File: config.mk
export PLATFORM = asap7
export DESIGN_NAME = usb_buffer_arbiter_flat
export DESIGN_NICKNAME = d
export VERILOG_FILES = /design/src/rtl/usb_buf_pkg.sv /design/src/rtl/usb_buffer_arbiter_if.sv /design/src/rtl/usb_byte_store.sv /design/src/rtl/usb_buffer_arbiter.sv /design/src/flat_wrapper.sv
export SDC_FILE = /design/constraint.sdc
export NUM_CORES = 1
export LEC_CHECK = 0
export BUFFER_PORTS_ARGS = -buffer_cell BUFx2_ASAP7_75t_R
export CAP_MARGIN = 15
export CORE_MARGIN = 1
export CORE_UTILIZATION = 60
export CORNER = TC
export CTS_CLUSTER_DIAMETER = 8
export DETAILED_ROUTE_END_ITERATION = 8
export GPL_TIMING_DRIVEN = 0
export PLACE_DENSITY = 0.79
export SYNTH_ARGS = -nofsm -noshare
export SYNTH_HDL_FRONTEND = slang
export SYNTH_SLANG_ARGS = --single-unit
File: constraint.sdc
# times in ps, capacitances in fF
create_clock -name clk -period 741 [get_ports clk]
set_input_delay 0 -clock clk [delete_from_list [all_inputs] [get_ports clk]]
set_output_delay 0 -clock clk [all_outputs]
set_load 0.5 [all_outputs]
File: src/rtl/usb_buf_pkg.sv
// usb_buf_pkg: shared sizes, FSM state type and the
// AHB access-size to byte-count helper for the USB buffer arbiter.
package usb_buf_pkg;

  localparam int BUF_DEPTH = 64;
  localparam int PTR_W     = 6;
  localparam int OCC_W     = 7;

  typedef enum logic [1:0] {
    IDLE,
    AHB_XFER,
    USB_XFER
  } state_t;

  function automatic logic [2:0] size_bytes(input logic [1:0] size);
    case (size)
      2'd0:    return 3'd1;
      2'd1:    return 3'd2;
      default: return 3'd4;
    endcase
  endfunction

endpackage

File: src/rtl/usb_buffer_arbiter_if.sv
// usb_buffer_arbiter_if: AHB strobes/data, USB RX/TX handshakes and
// buffer status. master = AHB slave + USB engines, slave = arbiter.
interface usb_buffer_arbiter_if;
  import usb_buf_pkg::*;

  logic             storeTxData;
  logic             getRxData;
  logic [1:0]       dataSize;
  logic [31:0]      txData;
  logic [31:0]      rxData;
  logic             ahbDone;
  logic             ahbErr;
  logic             rxStore;
  logic [7:0]       rxByte;
  logic             rxAck;
  logic             rxOverflow;
  logic             txGet;
  logic [7:0]       txByte;
  logic             txAck;
  logic             txUnderflow;
  logic [OCC_W-1:0] bufferOccupancy;
  logic             bufferEmpty;
  logic             bufferFull;

  modport master (
    output storeTxData, getRxData, dataSize, txData,
    output rxStore, rxByte, txGet,
    input  rxData, ahbDone, ahbErr,
    input  rxAck, rxOverflow, txByte, txAck, txUnderflow,
    input  bufferOccupancy, bufferEmpty, bufferFull
  );

  modport slave (
    input  storeTxData, getRxData, dataSize, txData,
    input  rxStore, rxByte, txGet,
    output rxData, ahbDone, ahbErr,
    output rxAck, rxOverflow, txByte, txAck, txUnderflow,
    output bufferOccupancy, bufferEmpty, bufferFull
  );

endinterface

File: src/rtl/usb_byte_store.sv
// usb_byte_store: 64x8 endpoint buffer array.
// Ports: clk, we/waddr/wdata (sync write), raddr/rdata (async read).
module usb_byte_store
  import usb_buf_pkg::*;
(
  input  logic             clk,
  input  logic             we,
  input  logic [PTR_W-1:0] waddr,
  input  logic [7:0]       wdata,
  input  logic [PTR_W-1:0] raddr,
  output logic [7:0]       rdata
);

  logic [7:0] mem [BUF_DEPTH];

  always_ff @(posedge clk) begin
    if (we) mem[waddr] <= wdata;
  end

  assign rdata = mem[raddr];

endmodule

File: src/rtl/usb_buffer_arbiter.sv
// usb_buffer_arbiter: shares the byte port of the endpoint buffer
// between AHB bursts and USB byte requests. Ports: clk, rst, flush, bus.
module usb_buffer_arbiter
  import usb_buf_pkg::*;
(
  input  logic clk,
  input  logic rst,
  input  logic flush,
  usb_buffer_arbiter_if.slave bus
);

  state_t state, state_n;

  logic             last_ahb;
  logic             pend, pend_wr;
  logic [2:0]       pend_n;
  logic [31:0]      pend_data;
  logic             cur_wr;
  logic [2:0]       cur_n;
  logic [31:0]      cur_data;
  logic [1:0]       idx;
  logic             usb_rx;
  logic [PTR_W-1:0] wptr, rptr;
  logic [OCC_W-1:0] occ, occ_nxt;
  logic             empty, full;
  logic [31:0]      rd_acc, rd_word, rx_data_q;
  logic [7:0]       tx_byte_q, rdata, mem_wd;
  logic             done_q, err_q;
  logic             rx_ack_q, rx_ovf_q;
  logic             tx_ack_q, tx_unf_q;

  logic             new_pulse, ahb_valid, ahb_ok;
  logic             rx_req, tx_req, usb_valid;
  logic             req_wr;
  logic [2:0]       req_n;
  logic [31:0]      req_data;
  logic             grant_ahb, grant_usb;
  logic             mem_we, do_rd, last_byte;

  // A second pulse while an op is pending or bursting is dropped.
  assign new_pulse = (bus.storeTxData | bus.getRxData)
                   & ~pend & (state != AHB_XFER);
  assign ahb_valid = pend | new_pulse;
  assign req_wr    = pend ? pend_wr   : bus.storeTxData;
  assign req_n     = pend ? pend_n    : size_bytes(bus.dataSize);
  assign req_data  = pend ? pend_data : bus.txData;
  assign ahb_ok    = req_wr
                   ? (7'(BUF_DEPTH) - occ) >= {4'b0, req_n}
                   : occ >= {4'b0, req_n};

  // Level requests are still high in the ack cycle; mask them there.
  assign rx_req    = bus.rxStore & ~rx_ack_q;
  assign tx_req    = bus.txGet & ~tx_ack_q;
  assign usb_valid = rx_req | tx_req;

  assign occ_nxt = occ + {6'b0, mem_we} - {6'b0, do_rd};
  assign rd_word = rd_acc | ({24'b0, rdata} << {idx, 3'b000});

  usb_byte_store u_store (
    .clk   (clk),
    .we    (mem_we),
    .waddr (wptr),
    .wdata (mem_wd),
    .raddr (rptr),
    .rdata (rdata)
  );

  always_ff @(posedge clk or posedge rst) begin
    if (rst) state <= IDLE;
    else     state <= state_n;
  end

  always_comb begin
    state_n   = state;
    grant_ahb = 1'b0;
    grant_usb = 1'b0;
    mem_we    = 1'b0;
    mem_wd    = 8'h00;
    do_rd     = 1'b0;
    last_byte = 1'b0;
    if (flush) begin
      state_n = IDLE;
    end else begin
      unique case (state)
        IDLE: begin
          // Tie goes to whoever was not granted last.
          grant_ahb = ahb_valid & (~usb_valid | ~last_ahb);
          grant_usb = usb_valid & ~grant_ahb;
          if (grant_ahb && ahb_ok) state_n = AHB_XFER;
          else if (grant_usb)      state_n = USB_XFER;
        end
        AHB_XFER: begin
          last_byte = ({1'b0, idx} == cur_n - 3'd1);
          if (cur_wr) begin
            mem_we = 1'b1;
            mem_wd = cur_data[{idx, 3'b000} +: 8];
          end else begin
            do_rd = 1'b1;
          end
          if (last_byte) state_n = IDLE;
        end
        USB_XFER: begin
          state_n = IDLE;
          if (usb_rx) begin
            mem_we = ~full;
            mem_wd = bus.rxByte;
          end else begin
            do_rd = ~empty;
          end
        end
        default: state_n = IDLE;
      endcase
    end
  end

  always_ff @(posedge clk or posedge rst) begin
    if (rst) begin
      last_ahb  <= 1'b1;
      pend      <= 1'b0;
      pend_wr   <= 1'b0;
      pend_n    <= 3'd0;
      pend_data <= 32'h0;
      cur_wr    <= 1'b0;
      cur_n     <= 3'd0;
      cur_data  <= 32'h0;
      idx       <= 2'd0;
      usb_rx    <= 1'b0;
      wptr      <= '0;
      rptr      <= '0;
      occ       <= '0;
      empty     <= 1'b1;
      full      <= 1'b0;
      rd_acc    <= 32'h0;
      rx_data_q <= 32'h0;
      tx_byte_q <= 8'h00;
      done_q    <= 1'b0;
      err_q     <= 1'b0;
      rx_ack_q  <= 1'b0;
      rx_ovf_q  <= 1'b0;
      tx_ack_q  <= 1'b0;
      tx_unf_q  <= 1'b0;
    end else begin
      done_q   <= 1'b0;
      err_q    <= 1'b0;
      rx_ack_q <= 1'b0;
      rx_ovf_q <= 1'b0;
      tx_ack_q <= 1'b0;
      tx_unf_q <= 1'b0;
      if (flush) begin
        wptr  <= '0;
        rptr  <= '0;
        occ   <= '0;
        empty <= 1'b1;
        full  <= 1'b0;
        pend  <= 1'b0;
        if (state == AHB_XFER) err_q <= 1'b1;
      end else begin
        if (new_pulse) begin
          pend      <= 1'b1;
          pend_wr   <= bus.storeTxData;
          pend_n    <= size_bytes(bus.dataSize);
          pend_data <= bus.txData;
        end
        if (grant_ahb | grant_usb) last_ahb <= grant_ahb;
        if (grant_ahb) begin
          pend <= 1'b0;
          if (ahb_ok) begin
            cur_wr   <= req_wr;
            cur_n    <= req_n;
            cur_data <= req_data;
            idx      <= 2'd0;
            rd_acc   <= 32'h0;
          end else begin
            err_q <= 1'b1;
          end
        end
        if (grant_usb) usb_rx <= rx_req;
        if (mem_we) wptr <= wptr + 6'd1;
        if (do_rd)  rptr <= rptr + 6'd1;
        occ   <= occ_nxt;
        empty <= (occ_nxt == '0);
        full  <= (occ_nxt == 7'(BUF_DEPTH));
        if (state == AHB_XFER) begin
          idx <= idx + 2'd1;
          if (!cur_wr) rd_acc <= rd_word;
          if (last_byte) begin
            done_q <= 1'b1;
            if (!cur_wr) rx_data_q <= rd_word;
          end
        end
        if (state == USB_XFER) begin
          if (usb_rx) begin
            rx_ack_q <= 1'b1;
            rx_ovf_q <= full;
          end else begin
            tx_ack_q  <= 1'b1;
            tx_unf_q  <= empty;
            tx_byte_q <= empty ? 8'h00 : rdata;
          end
        end
      end
    end
  end

  assign bus.rxData          = rx_data_q;
  assign bus.ahbDone         = done_q;
  assign bus.ahbErr          = err_q;
  assign bus.rxAck           = rx_ack_q;
  assign bus.rxOverflow      = rx_ovf_q;
  assign bus.txByte          = tx_byte_q;
  assign bus.txAck           = tx_ack_q;
  assign bus.txUnderflow     = tx_unf_q;
  assign bus.bufferOccupancy = occ;
  assign bus.bufferEmpty     = empty;
  assign bus.bufferFull      = full;

endmodule

File: src/flat_wrapper.sv
// flat-port wrapper written by rule: the top's interface ports become plain ports
module usb_buffer_arbiter_flat import usb_buf_pkg::*;
  (clk, rst, flush, bus_storeTxData, bus_getRxData, bus_dataSize, bus_txData, bus_rxStore, bus_rxByte, bus_txGet, bus_rxData, bus_ahbDone, bus_ahbErr, bus_rxAck, bus_rxOverflow, bus_txByte, bus_txAck, bus_txUnderflow, bus_bufferOccupancy, bus_bufferEmpty, bus_bufferFull);
  usb_buffer_arbiter_if bus_i ();
  input  logic clk;
  input  logic rst;
  input  logic flush;
  input wire logic [$bits(bus_i.storeTxData)-1:0] bus_storeTxData;
  input wire logic [$bits(bus_i.getRxData)-1:0] bus_getRxData;
  input wire logic [$bits(bus_i.dataSize)-1:0] bus_dataSize;
  input wire logic [$bits(bus_i.txData)-1:0] bus_txData;
  input wire logic [$bits(bus_i.rxStore)-1:0] bus_rxStore;
  input wire logic [$bits(bus_i.rxByte)-1:0] bus_rxByte;
  input wire logic [$bits(bus_i.txGet)-1:0] bus_txGet;
  output wire logic [$bits(bus_i.rxData)-1:0] bus_rxData;
  output wire logic [$bits(bus_i.ahbDone)-1:0] bus_ahbDone;
  output wire logic [$bits(bus_i.ahbErr)-1:0] bus_ahbErr;
  output wire logic [$bits(bus_i.rxAck)-1:0] bus_rxAck;
  output wire logic [$bits(bus_i.rxOverflow)-1:0] bus_rxOverflow;
  output wire logic [$bits(bus_i.txByte)-1:0] bus_txByte;
  output wire logic [$bits(bus_i.txAck)-1:0] bus_txAck;
  output wire logic [$bits(bus_i.txUnderflow)-1:0] bus_txUnderflow;
  output wire logic [$bits(bus_i.bufferOccupancy)-1:0] bus_bufferOccupancy;
  output wire logic [$bits(bus_i.bufferEmpty)-1:0] bus_bufferEmpty;
  output wire logic [$bits(bus_i.bufferFull)-1:0] bus_bufferFull;
  assign bus_i.storeTxData = bus_storeTxData;
  assign bus_i.getRxData = bus_getRxData;
  assign bus_i.dataSize = bus_dataSize;
  assign bus_i.txData = bus_txData;
  assign bus_i.rxStore = bus_rxStore;
  assign bus_i.rxByte = bus_rxByte;
  assign bus_i.txGet = bus_txGet;
  assign bus_rxData = bus_i.rxData;
  assign bus_ahbDone = bus_i.ahbDone;
  assign bus_ahbErr = bus_i.ahbErr;
  assign bus_rxAck = bus_i.rxAck;
  assign bus_rxOverflow = bus_i.rxOverflow;
  assign bus_txByte = bus_i.txByte;
  assign bus_txAck = bus_i.txAck;
  assign bus_txUnderflow = bus_i.txUnderflow;
  assign bus_bufferOccupancy = bus_i.bufferOccupancy;
  assign bus_bufferEmpty = bus_i.bufferEmpty;
  assign bus_bufferFull = bus_i.bufferFull;
  usb_buffer_arbiter u_core (.clk(clk), .rst(rst), .flush(flush), .bus(bus_i));
endmodule
==> results_dict.tcl, run 1 <==
set metrics [dict create \
    cts_buffer_depth 3 \
    synth-seq-cells 690 \
    m2_usage_pct 39.6 \
    rsz0062_at_grt "no" \
    rows 105 \
    cts-root-buf "BUFx8" \
    fillers 4027 \
    grtUsageTotal_pct 16.3 \
    netlist.area_leader.share_pct 30.5 \
    multi_input_area_um2 238 \
    use_m4_pct 4.91 \
    cts_max_level 2 \
    power.leakage_nw 575 \
    critPathLaunchType "register" \
    netlist_instances 3561 \
    cts_buffers 42 \
    dp.final_hpwl_um 8800 \
    grt_overflow 0 \
    outcome "finished clean" \
    peakVddDrop_mv 2.49 \
    cp_cell_sequence "INVx1 -> AND3x1 -> OA21x2 -> XNOR2x2 -> AND2x2 -> FAx1 -> XNOR2x2 -> NAND2x1 -> AO32x1 -> AND4x1 -> AND3x1" \
    avgRoutedWirePerCell_um 2.92 \
    fin_crit_sh_pct 65.9 \
    whs_ps 8.55 \
    power_frac_clock_pct 28.1 \
    port_buffers 103 \
    setup_viol 0 \
    crit_path_max_fanout 7 \
    drc_errors 0 \
    drv_slew 0 \
    clkSinkCount 690 \
    grt_pass1_wl_um 18800 \
    drt_wl_total_um 12900 \
    cp.depth 11 \
    endpoint_kind "register" \
    clk_pin_slew_ps 23 \
    ys_warn_count 1 \
    grt_pass1_vias 31500 \
    num_vias 36400 \
    nets 4180 \
    use_m3_pct 32.4 \
    p_sw_share_pct 33.8 \
    p_seq_share_pct 41.4 \
    fin_tns_setup_ps 0 \
    cts_setup_buffers 0 \
    fin_skew_ps 13.6 \
    seq_area_frac_synth_pct 44.2 \
    critPathRequiredTime_ps 820 \
    synthFlopType "DFFHQNx1" \
    drive_gt1_share_pct 43.6 \
    r2r_cells 11 \
    core_area_um2 808 \
    max-cap-violations 0 \
    ys_types 45 \
    ctsResizeCount 0 \
    max_slew_margin_pct 46.8 \
    ioPinCount 104 \
    grt_max_degree 62 \
    synth_area_leaders "DFFHQNx1 30%, DFFASRHQNx1 14%, OA21x2 12%" \
    max_freq_mhz 2050 \
    start_util_pct 60.6 \
    hold_viol 0 \
    place_congestion 0.625 \
    cpPeakStageDelay_ps 80 \
    p_per_area_nw_per_um2 5850 \
    cp.buffers_inverters 1 \
    num_antenna_cells 0 \
    dieArea_um2 935 \
    hp-class "input port to asynchronous set/reset pin" \
    final_area_um2 552 \
    busiest_layer "M2" \
    insertion_delay_ps 103 \
    synth_area_per_cell_um2 0.138 \
    slowest_stage "DFFASRHQNx1" \
    worst_ep_arrival_time_ps 568 \
    cts_tree "built" \
    critPathKind "register to register" \
    fp.dieW_um 30.6 \
    fin_crit_ps 488 \
    path_delay_family "simple AND/OR/NAND/NOR gates" \
    area.sequential_um2 217 \
    via_per_inst 8.22 \
    drtIter0Drc 1004 \
    ant_nets 0 \
    placement.cell_area_um2 514 \
    synth.most_common_cell "NAND2x1" \
    yosys.area.top_type "DFFHQNx1" \
    synth_commonest_cells "657 x NAND2x1, 567 x OA21x2, 512 x DFFHQNx1" \
    ctsHoldBuffers 242 \
    p_switching_mw 1.09 \
    die_h_um 30.6 \
    synthesis.area_um2 490 \
    intPower_mw 2.14 \
    worstMarginPinSlew_ps 170 \
    area_growth_pct 12.7 \
    combPwrFrac_pct 30.5 \
    dr.pass1.iters 4 \
    synthArstFlopShare_pct 25.8 \
]
[area by class of cell]
type	instances	area share, %
buffer	339	5.23
clock buffer	58	2.91
clock inverter	19	0.810
inverter	138	1.12
multi-input combinational	2393	43.1
sequential	690	39.2
tap	263	1.39
tie	178	1.41
timing repair buffer	348	4.77
[stage by stage]
stage / power [mW] / util (%) / setup slack (ps) / std cells
finish: 3.23 / 68.3 / 253 / 4426
global route: 3.29 / 68.3 / 245 / 4426
CTS: 3.20 / 68.3 / 261 / 4426
detailed placement: 2.27 / 63.6 / 266 / 4107
global placement: 2.27 / 63.5 / -130 / 4104
floorplan: 2.07 / - / 62.9 / 3738
[power groups by stage]
stage                     combinational, mW  clock (mW)  sequential [mW]
after CTS                             0.961       0.905             1.33
after floorplan                       0.716           0             1.35
after detailed placement              0.909           0             1.37
after global placement                0.901           0             1.37
final                                 0.986       0.908             1.34
after global routing                   1.02       0.935             1.34
[worst register-to-register path, delay by kind of cell (launching register included)]
family | cells | stage delay, ps
xor+xnor | 2 | 85
buf+inv | 1 | 30
simple gates | 5 | 163
flops | 1 | 80
fa+ha+maj | 1 | 44
compound gates | 2 | 66
[sequential cells by signal (all words and copies together), names as in the netlist, 2 cells and up]
register	count
u_core.rptr	6
u_core.wptr	6
u_core.bus.txByte	8
u_core.idx	2
u_core.cur_data	32
u_core.u_store.mem	512
u_core.state	2
u_core.cur_n	3
u_core.rd_acc	32
u_core.bus.bufferOccupancy	7
u_core.pend_data	32
u_core.pend_n	3
u_core.bus.rxData	32
[routing by layer]
metal	up-vias	wire length, um
M4	334	1950
M5	8	389
M2	20000	4500
M3	3099	6100
M6	0	8
M7	-	0
M1	12900	-
[cells by family (layout without fill, tap and decap cells)]
logic type / Yosys count / in the layout / synth area share, %
AND/OR/NAND/NOR: 1197 / 1197 / 21.6
buffers and inverters: 477 / 902 / 7.15
flip-flops: 690 / 690 / 44.2
XOR/XNOR: 15 / 15 / 0.491
AO/OA/AOI/OAI: 1179 / 1179 / 26.5
adder cells (fa/ha/maj): 2 / 2 / 0.0684
other: 1 / 178 / 0.00892
[final timing paths]
path / from / end / slack, ps
hold / removal: rst / u_core.bus.txByte[3] / 9
hold reg to reg: u_core.cur_data[14] / u_core.cur_data[14] / 55
setup reg to reg: u_core.state[0] / u_core.bus.bufferFull / 253
min in group clk: bus_rxByte[5] / u_core.u_store.mem[25][5] / 9
max in group asynchronous: rst / u_core.cur_data[2] / 541
setup / recovery: u_core.state[0] / u_core.bus.bufferFull / 253
[cell usage in the layout, fill, tap and decap left out, types with 6 or more instances in the layout]
master	synthesis	layout
AND2x2	276	276
AND3x1	43	43
AND4x1	10	10
AO211x2	24	24
AO21x1	248	248
AO221x1	32	32
AO22x1	22	22
AO32x1	28	28
AOI21x1	7	7
AOI221x1	6	6
AOI22x1	44	44
BUFx12f	6	6
BUFx16f	0	41
BUFx2	192	539
BUFx3	124	124
BUFx4f	1	7
BUFx6f	16	16
CKINVDCx5p33	0	6
DFFASRHQNx1	178	178
DFFHQNx1	512	512
INVx1	133	132
NAND2x1	657	657
NOR2x1	43	43
OA211x2	57	57
OA21x2	567	567
OA22x2	9	9
OAI21x1	85	85
OAI22x1	35	35
OR2x2	79	79
OR3x1	63	63
OR4x1	19	19
TIEHIx1	1	178
XNOR2x2	15	15
Power figures use the tool's default switching activity.
==> inputs of run 2 (changes only) <==
==> constraint.sdc (replaced) <==
# times in ps, capacitances in fF
create_clock -name clk -period 475 [get_ports clk]
set_input_delay 0 -clock clk [delete_from_list [all_inputs] [get_ports clk]]
set_output_delay 0 -clock clk [all_outputs]
set_load 0.5 [all_outputs]
==> results_dict.tcl, run 2 (synthesized netlist as in run 1, its figures left out) <==
set metrics [dict create \
    dr.pass1.iters 5 \
    mostFrequentLayoutCells "657 x NAND2x1, 567 x OA21x2, 532 x BUFx2" \
    r2r_cells 11 \
    drv_slew 0 \
    setup_viol 0 \
    peakVddDrop_mv 4.62 \
    worst_ep_arrival_time_ps 543 \
    startpoint "u_core.state[1]" \
    placement.cell_area_um2 514 \
    crit_end "u_core.bus.bufferFull" \
    final_area_um2 554 \
    crit_path_max_fanout 7 \
    num_vias 36100 \
    max-cap-violations 0 \
    drt_wl_total_um 13000 \
    ant_nets 0 \
    drc_errors 0 \
    critPathRequiredTime_ps 556 \
    ff2ff_setup_slack_ps 13 \
    critPathKind "register to register" \
    clkSinkCount 690 \
    min_path_cells 7 \
    grt_pass1_wl_um 18700 \
    place_congestion 0.631 \
    max_slew_margin_pct 21.6 \
    r2r-end "u_core.bus.bufferFull" \
    rsz0062_at_grt "no" \
    dp.final_hpwl_um 8830 \
    r2r-start "u_core.state[1]" \
    core_area_um2 808 \
    cts-root-buf "BUFx8" \
    nets 4178 \
    power.leakage_nw 578 \
    whs_ps 6.08 \
    hold_viol 0 \
    fin_crit_ps 462 \
    fp.dieW_um 30.6 \
    cts_tree "built" \
    final_common_cell "NAND2x1" \
    area_growth_pct 13.0 \
    start_util_pct 60.6 \
    fin_tns_setup_ps 0 \
    die_h_um 30.6 \
    endpoint_kind "register" \
    largest_register_ffs 512 \
    cts_buffers 45 \
    grt_overflow 0 \
    dieArea_um2 935 \
    insertion_delay_ps 105 \
    grtUsageTotal_pct 16.3 \
    cts_buffer_depth 3 \
    num_antenna_cells 0 \
    outcome "finished clean" \
    critPathLaunchType "register" \
    grt_pass1_vias 31300 \
    top_register "u_core.u_store.mem" \
    fin_crit_sh_pct 97.3 \
    drive_gt1_share_pct 43.7 \
    via_per_inst 8.15 \
    grt_max_degree 65 \
    port_buffers 103 \
    p_per_area_nw_per_um2 9280 \
    clk_pin_slew_ps 17 \
    avgRoutedWirePerCell_um 2.93 \
    ioPinCount 104 \
    cts_max_level 2 \
    fin_skew_ps 13.4 \
    max_freq_mhz 2160 \
    drtIter0Drc 816 \
    rows 105 \
    worstMarginPinSlew_ps 251 \
    hp-class "input port to register" \
]
## run 2: changes by cell type in the layout (fill, tap and decap cells not counted), moves of 3 or more
cell and change:
BUFx2 -7, CKINVDCx8 +7, BUFx4f -5, CKINVDCx5p33 -4
INVx5 +4, BUFx10 +3
## run 2: what timing repair did
item,4_1_cts,5_1_grt
setup buffers,1,1
hold endpoints to repair,304,0
pin swaps,0,1
resized for setup,1,1
gates cloned,0,0
hold buffers,236,0
endpoints found under the setup margin,2,2
## run 2: worst min-delay path by stage
stage	from	end	slack [ps]
3_3_place_gp	bus_txData[10]	u_core.pend_data[10]	30
4_1_cts	bus_txData[16]	u_core.cur_data[16]	0.4
6_report	bus_txGet	u_core.state[1]	6
5_1_grt	bus_txGet	u_core.state[1]	4
2_1_floorplan	bus_dataSize[0]	u_core.pend_n[1]	7
3_5_place_dp	rst	u_core.bus.ahbErr	30
## run 2: worst max-delay path: stages (launching register included)
cell,delay [ps]
DFFASRHQNx1,73
INVx1,24
AND4x2,53
OA21x2,30
XNOR2x2,36
AND2x2,22
FAx1,40
XNOR2x2,49
NAND2x1,17
AO32x1,29
AND4x1,40
AND3x1,27
## run 2: layout make-up
type / instances / area [um^2]
buffer: 339 / 28.9
clock buffer: 58 / 17.2
clock inverter: 25 / 5.21
fill: 4003 / 254
inverter: 138 / 6.23
multi-input combinational: 2393 / 238
sequential: 690 / 217
tap: 263 / 7.67
tie: 178 / 7.79
timing repair buffer: 343 / 25.8
## run 2: power by group
group	total, mW	internal [mW]	switching [mW]
clock network	1.52	0.811	0.705
logic	1.54	0.666	0.875
registers	2.08	1.93	0.151
## run 2: layer usage
metal	routed length (um)	share of wire [%]	global-route usage [%]	up-vias
M1	-	-	-	12900
M6	4	0.031	0	0
M2	4430	34	39.8	19700
M7	0	0	0	-
M5	393	3.0	3.27	4
M3	6090	47	32.2	3235
M4	2050	16	4.72	300
## run 2: metrics by stage
| stage | power, mW | setup WS (ps) | util (%) | instances |
|---|---|---|---|---|
| after floorplan | 3.23 | 32.1 | - | 3738 |
| after global placement | 3.54 | 2.80 | 63.5 | 4104 |
| after detailed placement | 3.55 | 0.202 | 63.6 | 4106 |
| after CTS | 5.09 | 3.39 | 68.5 | 4426 |
| after global routing | 5.23 | 2.64 | 68.5 | 4427 |
| final | 5.14 | 12.7 | 68.5 | 4427 |
==> inputs of run 3 (changes only) <==
--- a/config.mk
+++ b/config.mk
@@ -5,12 +5,14 @@
 export SDC_FILE = /design/constraint.sdc
 export NUM_CORES = 1
 export LEC_CHECK = 0
+export ABC_AREA = 1
 export BUFFER_PORTS_ARGS = -buffer_cell BUFx2_ASAP7_75t_R
 export CAP_MARGIN = 15
 export CORE_MARGIN = 1
 export CORE_UTILIZATION = 60
 export CORNER = TC
-export CTS_CLUSTER_DIAMETER = 8
+export CTS_BUF_LIST = BUFx16f_ASAP7_75t_R
+export CTS_CLUSTER_DIAMETER = 50
 export DETAILED_ROUTE_END_ITERATION = 8
 export GPL_TIMING_DRIVEN = 0
 export PLACE_DENSITY = 0.79
==> results_dict.tcl, run 3 <==
set metrics [dict create \
    m2Wirelength_um 4760 \
    mostFrequentLayoutCells "642 x NOR2x1, 512 x DFFHQNx1, 469 x NAND2x1" \
    fin_tns_setup_ps 0 \
    crit_path_frequent_cell "OAI21x1" \
    netlist.area_leader.share_pct 28.7 \
    insertion_delay_ps 85 \
    fin_crit_ps 455 \
    critPathRequiredTime_ps 536 \
    die_h_um 31.4 \
    whs_ps 7.60 \
    max_freq_mhz 2200 \
    final_area_um2 574 \
    cts_buffer_depth 3 \
    slowest_stage "DFFASRHQNx1" \
    final_common_cell "NOR2x1" \
    synth.most_common_cell "NOR2x1" \
    startpoint "u_core.state[1]" \
    dieArea_um2 989 \
    cts_max_level 2 \
    port_buffers 103 \
    dr_wl_m4_um 2220 \
    min_from "bus_rxByte[3]" \
    nets 4463 \
    endpoint_kind "register" \
    cpPeakStageDelay_ps 56 \
    p_total_mw 5.72 \
    clkSinkCount 690 \
    wl_m3_um 7490 \
    yosys.area_share.simple_pct 21.6 \
    largest_register_ffs 512 \
    power.leakage_nw 556 \
    drc_errors 0 \
    crit_path_max_fanout 5 \
    max_slew_margin_pct 20.7 \
    num_vias 38600 \
    synthArstFlopShare_pct 25.8 \
    dp.final_hpwl_um 10500 \
    grtUsageTotal_pct 17.8 \
    fp.dieW_um 31.4 \
    drt_wl_total_um 15100 \
    placement.cell_area_um2 544 \
    cp_cell_sequence "BUFx3 -> INVx5 -> NAND2x2 -> NOR2x1 -> OAI21x1 -> NOR2x1 -> OAI21x1 -> INVx1 -> FAx1 -> OR3x1 -> OAI21x1 -> XOR2x2 -> NAND3x1 -> AOI21x1 -> NAND2x1 -> AOI21x1" \
    drtIter0Drc 849 \
    seq_area_frac_synth_pct 41.7 \
    timing.final.ws_setup_ps 20.4 \
    clk_pin_slew_ps 17 \
    core_area_um2 857 \
    critPathKind "register to register" \
    ff2ff_setup_slack_ps 20 \
    rows 108 \
    r2r-start "u_core.state[1]" \
    fin_crit_sh_pct 95.7 \
    synth-seq-cells 690 \
    avgRoutedWirePerCell_um 3.20 \
    synthesis.area_um2 520 \
    grt_overflow 0 \
    netlist_instances 3897 \
    top_register "u_core.u_store.mem" \
    yosys.area.top_type "DFFHQNx1" \
    dr.pass1.iters 4 \
    grt_pass1_wl_um 21200 \
    dp_cells 4450 \
    worstMarginPinSlew_ps 254 \
    grt_pass1_vias 33200 \
    synthFlopType "DFFHQNx1" \
    synth_compound_area_share_pct 28.9 \
    drv_slew 0 \
    start_util_pct 60.7 \
    rsz0062_at_grt "no" \
    hold_viol 0 \
    outcome "finished clean" \
    ant_nets 0 \
    fin_skew_ps 10.3 \
    place_congestion 0.675 \
    dp_slack_ps 3.42 \
    worst_ep_arrival_time_ps 515 \
    cts_buffers 39 \
    synth_xor_xnor_area_share_pct 0.432 \
    ys_types 40 \
    p_per_area_nw_per_um2 9960 \
    peakVddDrop_mv 5.31 \
    area_growth_pct 10.4 \
    grt_max_degree 65 \
    cts_tree "built" \
    max-cap-violations 0 \
    critPathLaunchType "register" \
    synth_area_leaders "DFFHQNx1 29%, DFFASRHQNx1 13%, NOR2x1 11%" \
    synth_comb_area_leader "compound AO/OA/AOI/OAI gates" \
    synthAdderAreaFrac_pct 0.0392 \
    num_antenna_cells 0 \
    utilization_pct 67.0 \
    synth_area_per_cell_um2 0.133 \
    ys_warn_count 1 \
    drive_gt1_share_pct 25.8 \
    hp-class "input port to register" \
    setup_viol 0 \
    ioPinCount 104 \
    synth_commonest_cells "642 x NOR2x1, 512 x DFFHQNx1, 469 x NAND2x1" \
    instances_no_fill 4714 \
    cts-root-buf "BUFx16f" \
    via_per_inst 8.18 \
]
==> run 3: cell count changes after synthesis, moves of 95 or more <==
cell / delta
AND2x2: -257
NOR2x1: +599
AOI21x1: +290
OAI21x1: +304
INVx1: +95
NAND2x1: -188
OA21x2: -178
==> run 3: cells by family after synthesis <==
logic type                 after synthesis
other                                    1
xor gates and xnor gates                14
AOI/OAI and AO/OA                     1411
buffers and inverters                  539
and+or+nand+nor                       1241
adders and majority gates                1
DFF                                    690
==> run 3: timing repair <==
| action | in CTS | in global routing |
|---|---|---|
| setup endpoints to repair | 0 | 2 |
| setup buffers | 0 | 2 |
| hold endpoints to repair | 161 | 0 |
| gates resized for setup | 0 | 1 |
| hold buffers | 191 | 0 |
==> run 3: power breakdown <==
group	total (mW)	internal, mW	switching, mW
registers	2.00	1.87	0.127
clock network	1.28	0.641	0.638
logic	2.44	0.904	1.54
total	5.72	3.42	2.30
==> run 3: final cells by class <==
class | instances | area, um^2
Fill cell | 4396 | 282
Tie cell | 178 | 7.79
Clock buffer | 43 | 13.8
Buffer | 304 | 27.8
Multi-Input combinational cell | 2667 | 265
Sequential cell | 690 | 217
Inverter | 235 | 10.5
Clock inverter | 28 | 2.13
Tap cell | 271 | 7.90
Timing Repair Buffer | 298 | 22.5
==> run 3: final timing paths <==
path / to / depth (start not counted)
worst max-delay path: u_core.bus.bufferEmpty / 16
worst max register to register: u_core.bus.bufferEmpty / 16
max in group asynchronous: u_core.bus.txByte[4] / 7
min in group asynchronous: u_core.bus.rxData[12] / 7
worst min register to register: u_core.bus.txByte[3] / 1
worst min-delay path: u_core.u_store.mem[54][3] / 4
==> run 3: routing by layer <==
layer,share of wire (%),up-vias,GRT usage [%]
M7,0,-,0
M3,50,3232,37.5
M4,15,360,6.37
M5,3.9,12,4.54
M6,0.086,2,0
M1,-,13500,-
M2,32,21400,38.5
==> run 3: critical path: cells and delay by family, from the launching register on <==
kind	cells	cell delay, ps
DFF	1	56
and+or+nand+nor	6	126
xor gates and xnor gates	1	38
adders and majority gates	1	41
AOI/OAI and AO/OA	5	107
buffers and inverters	3	62
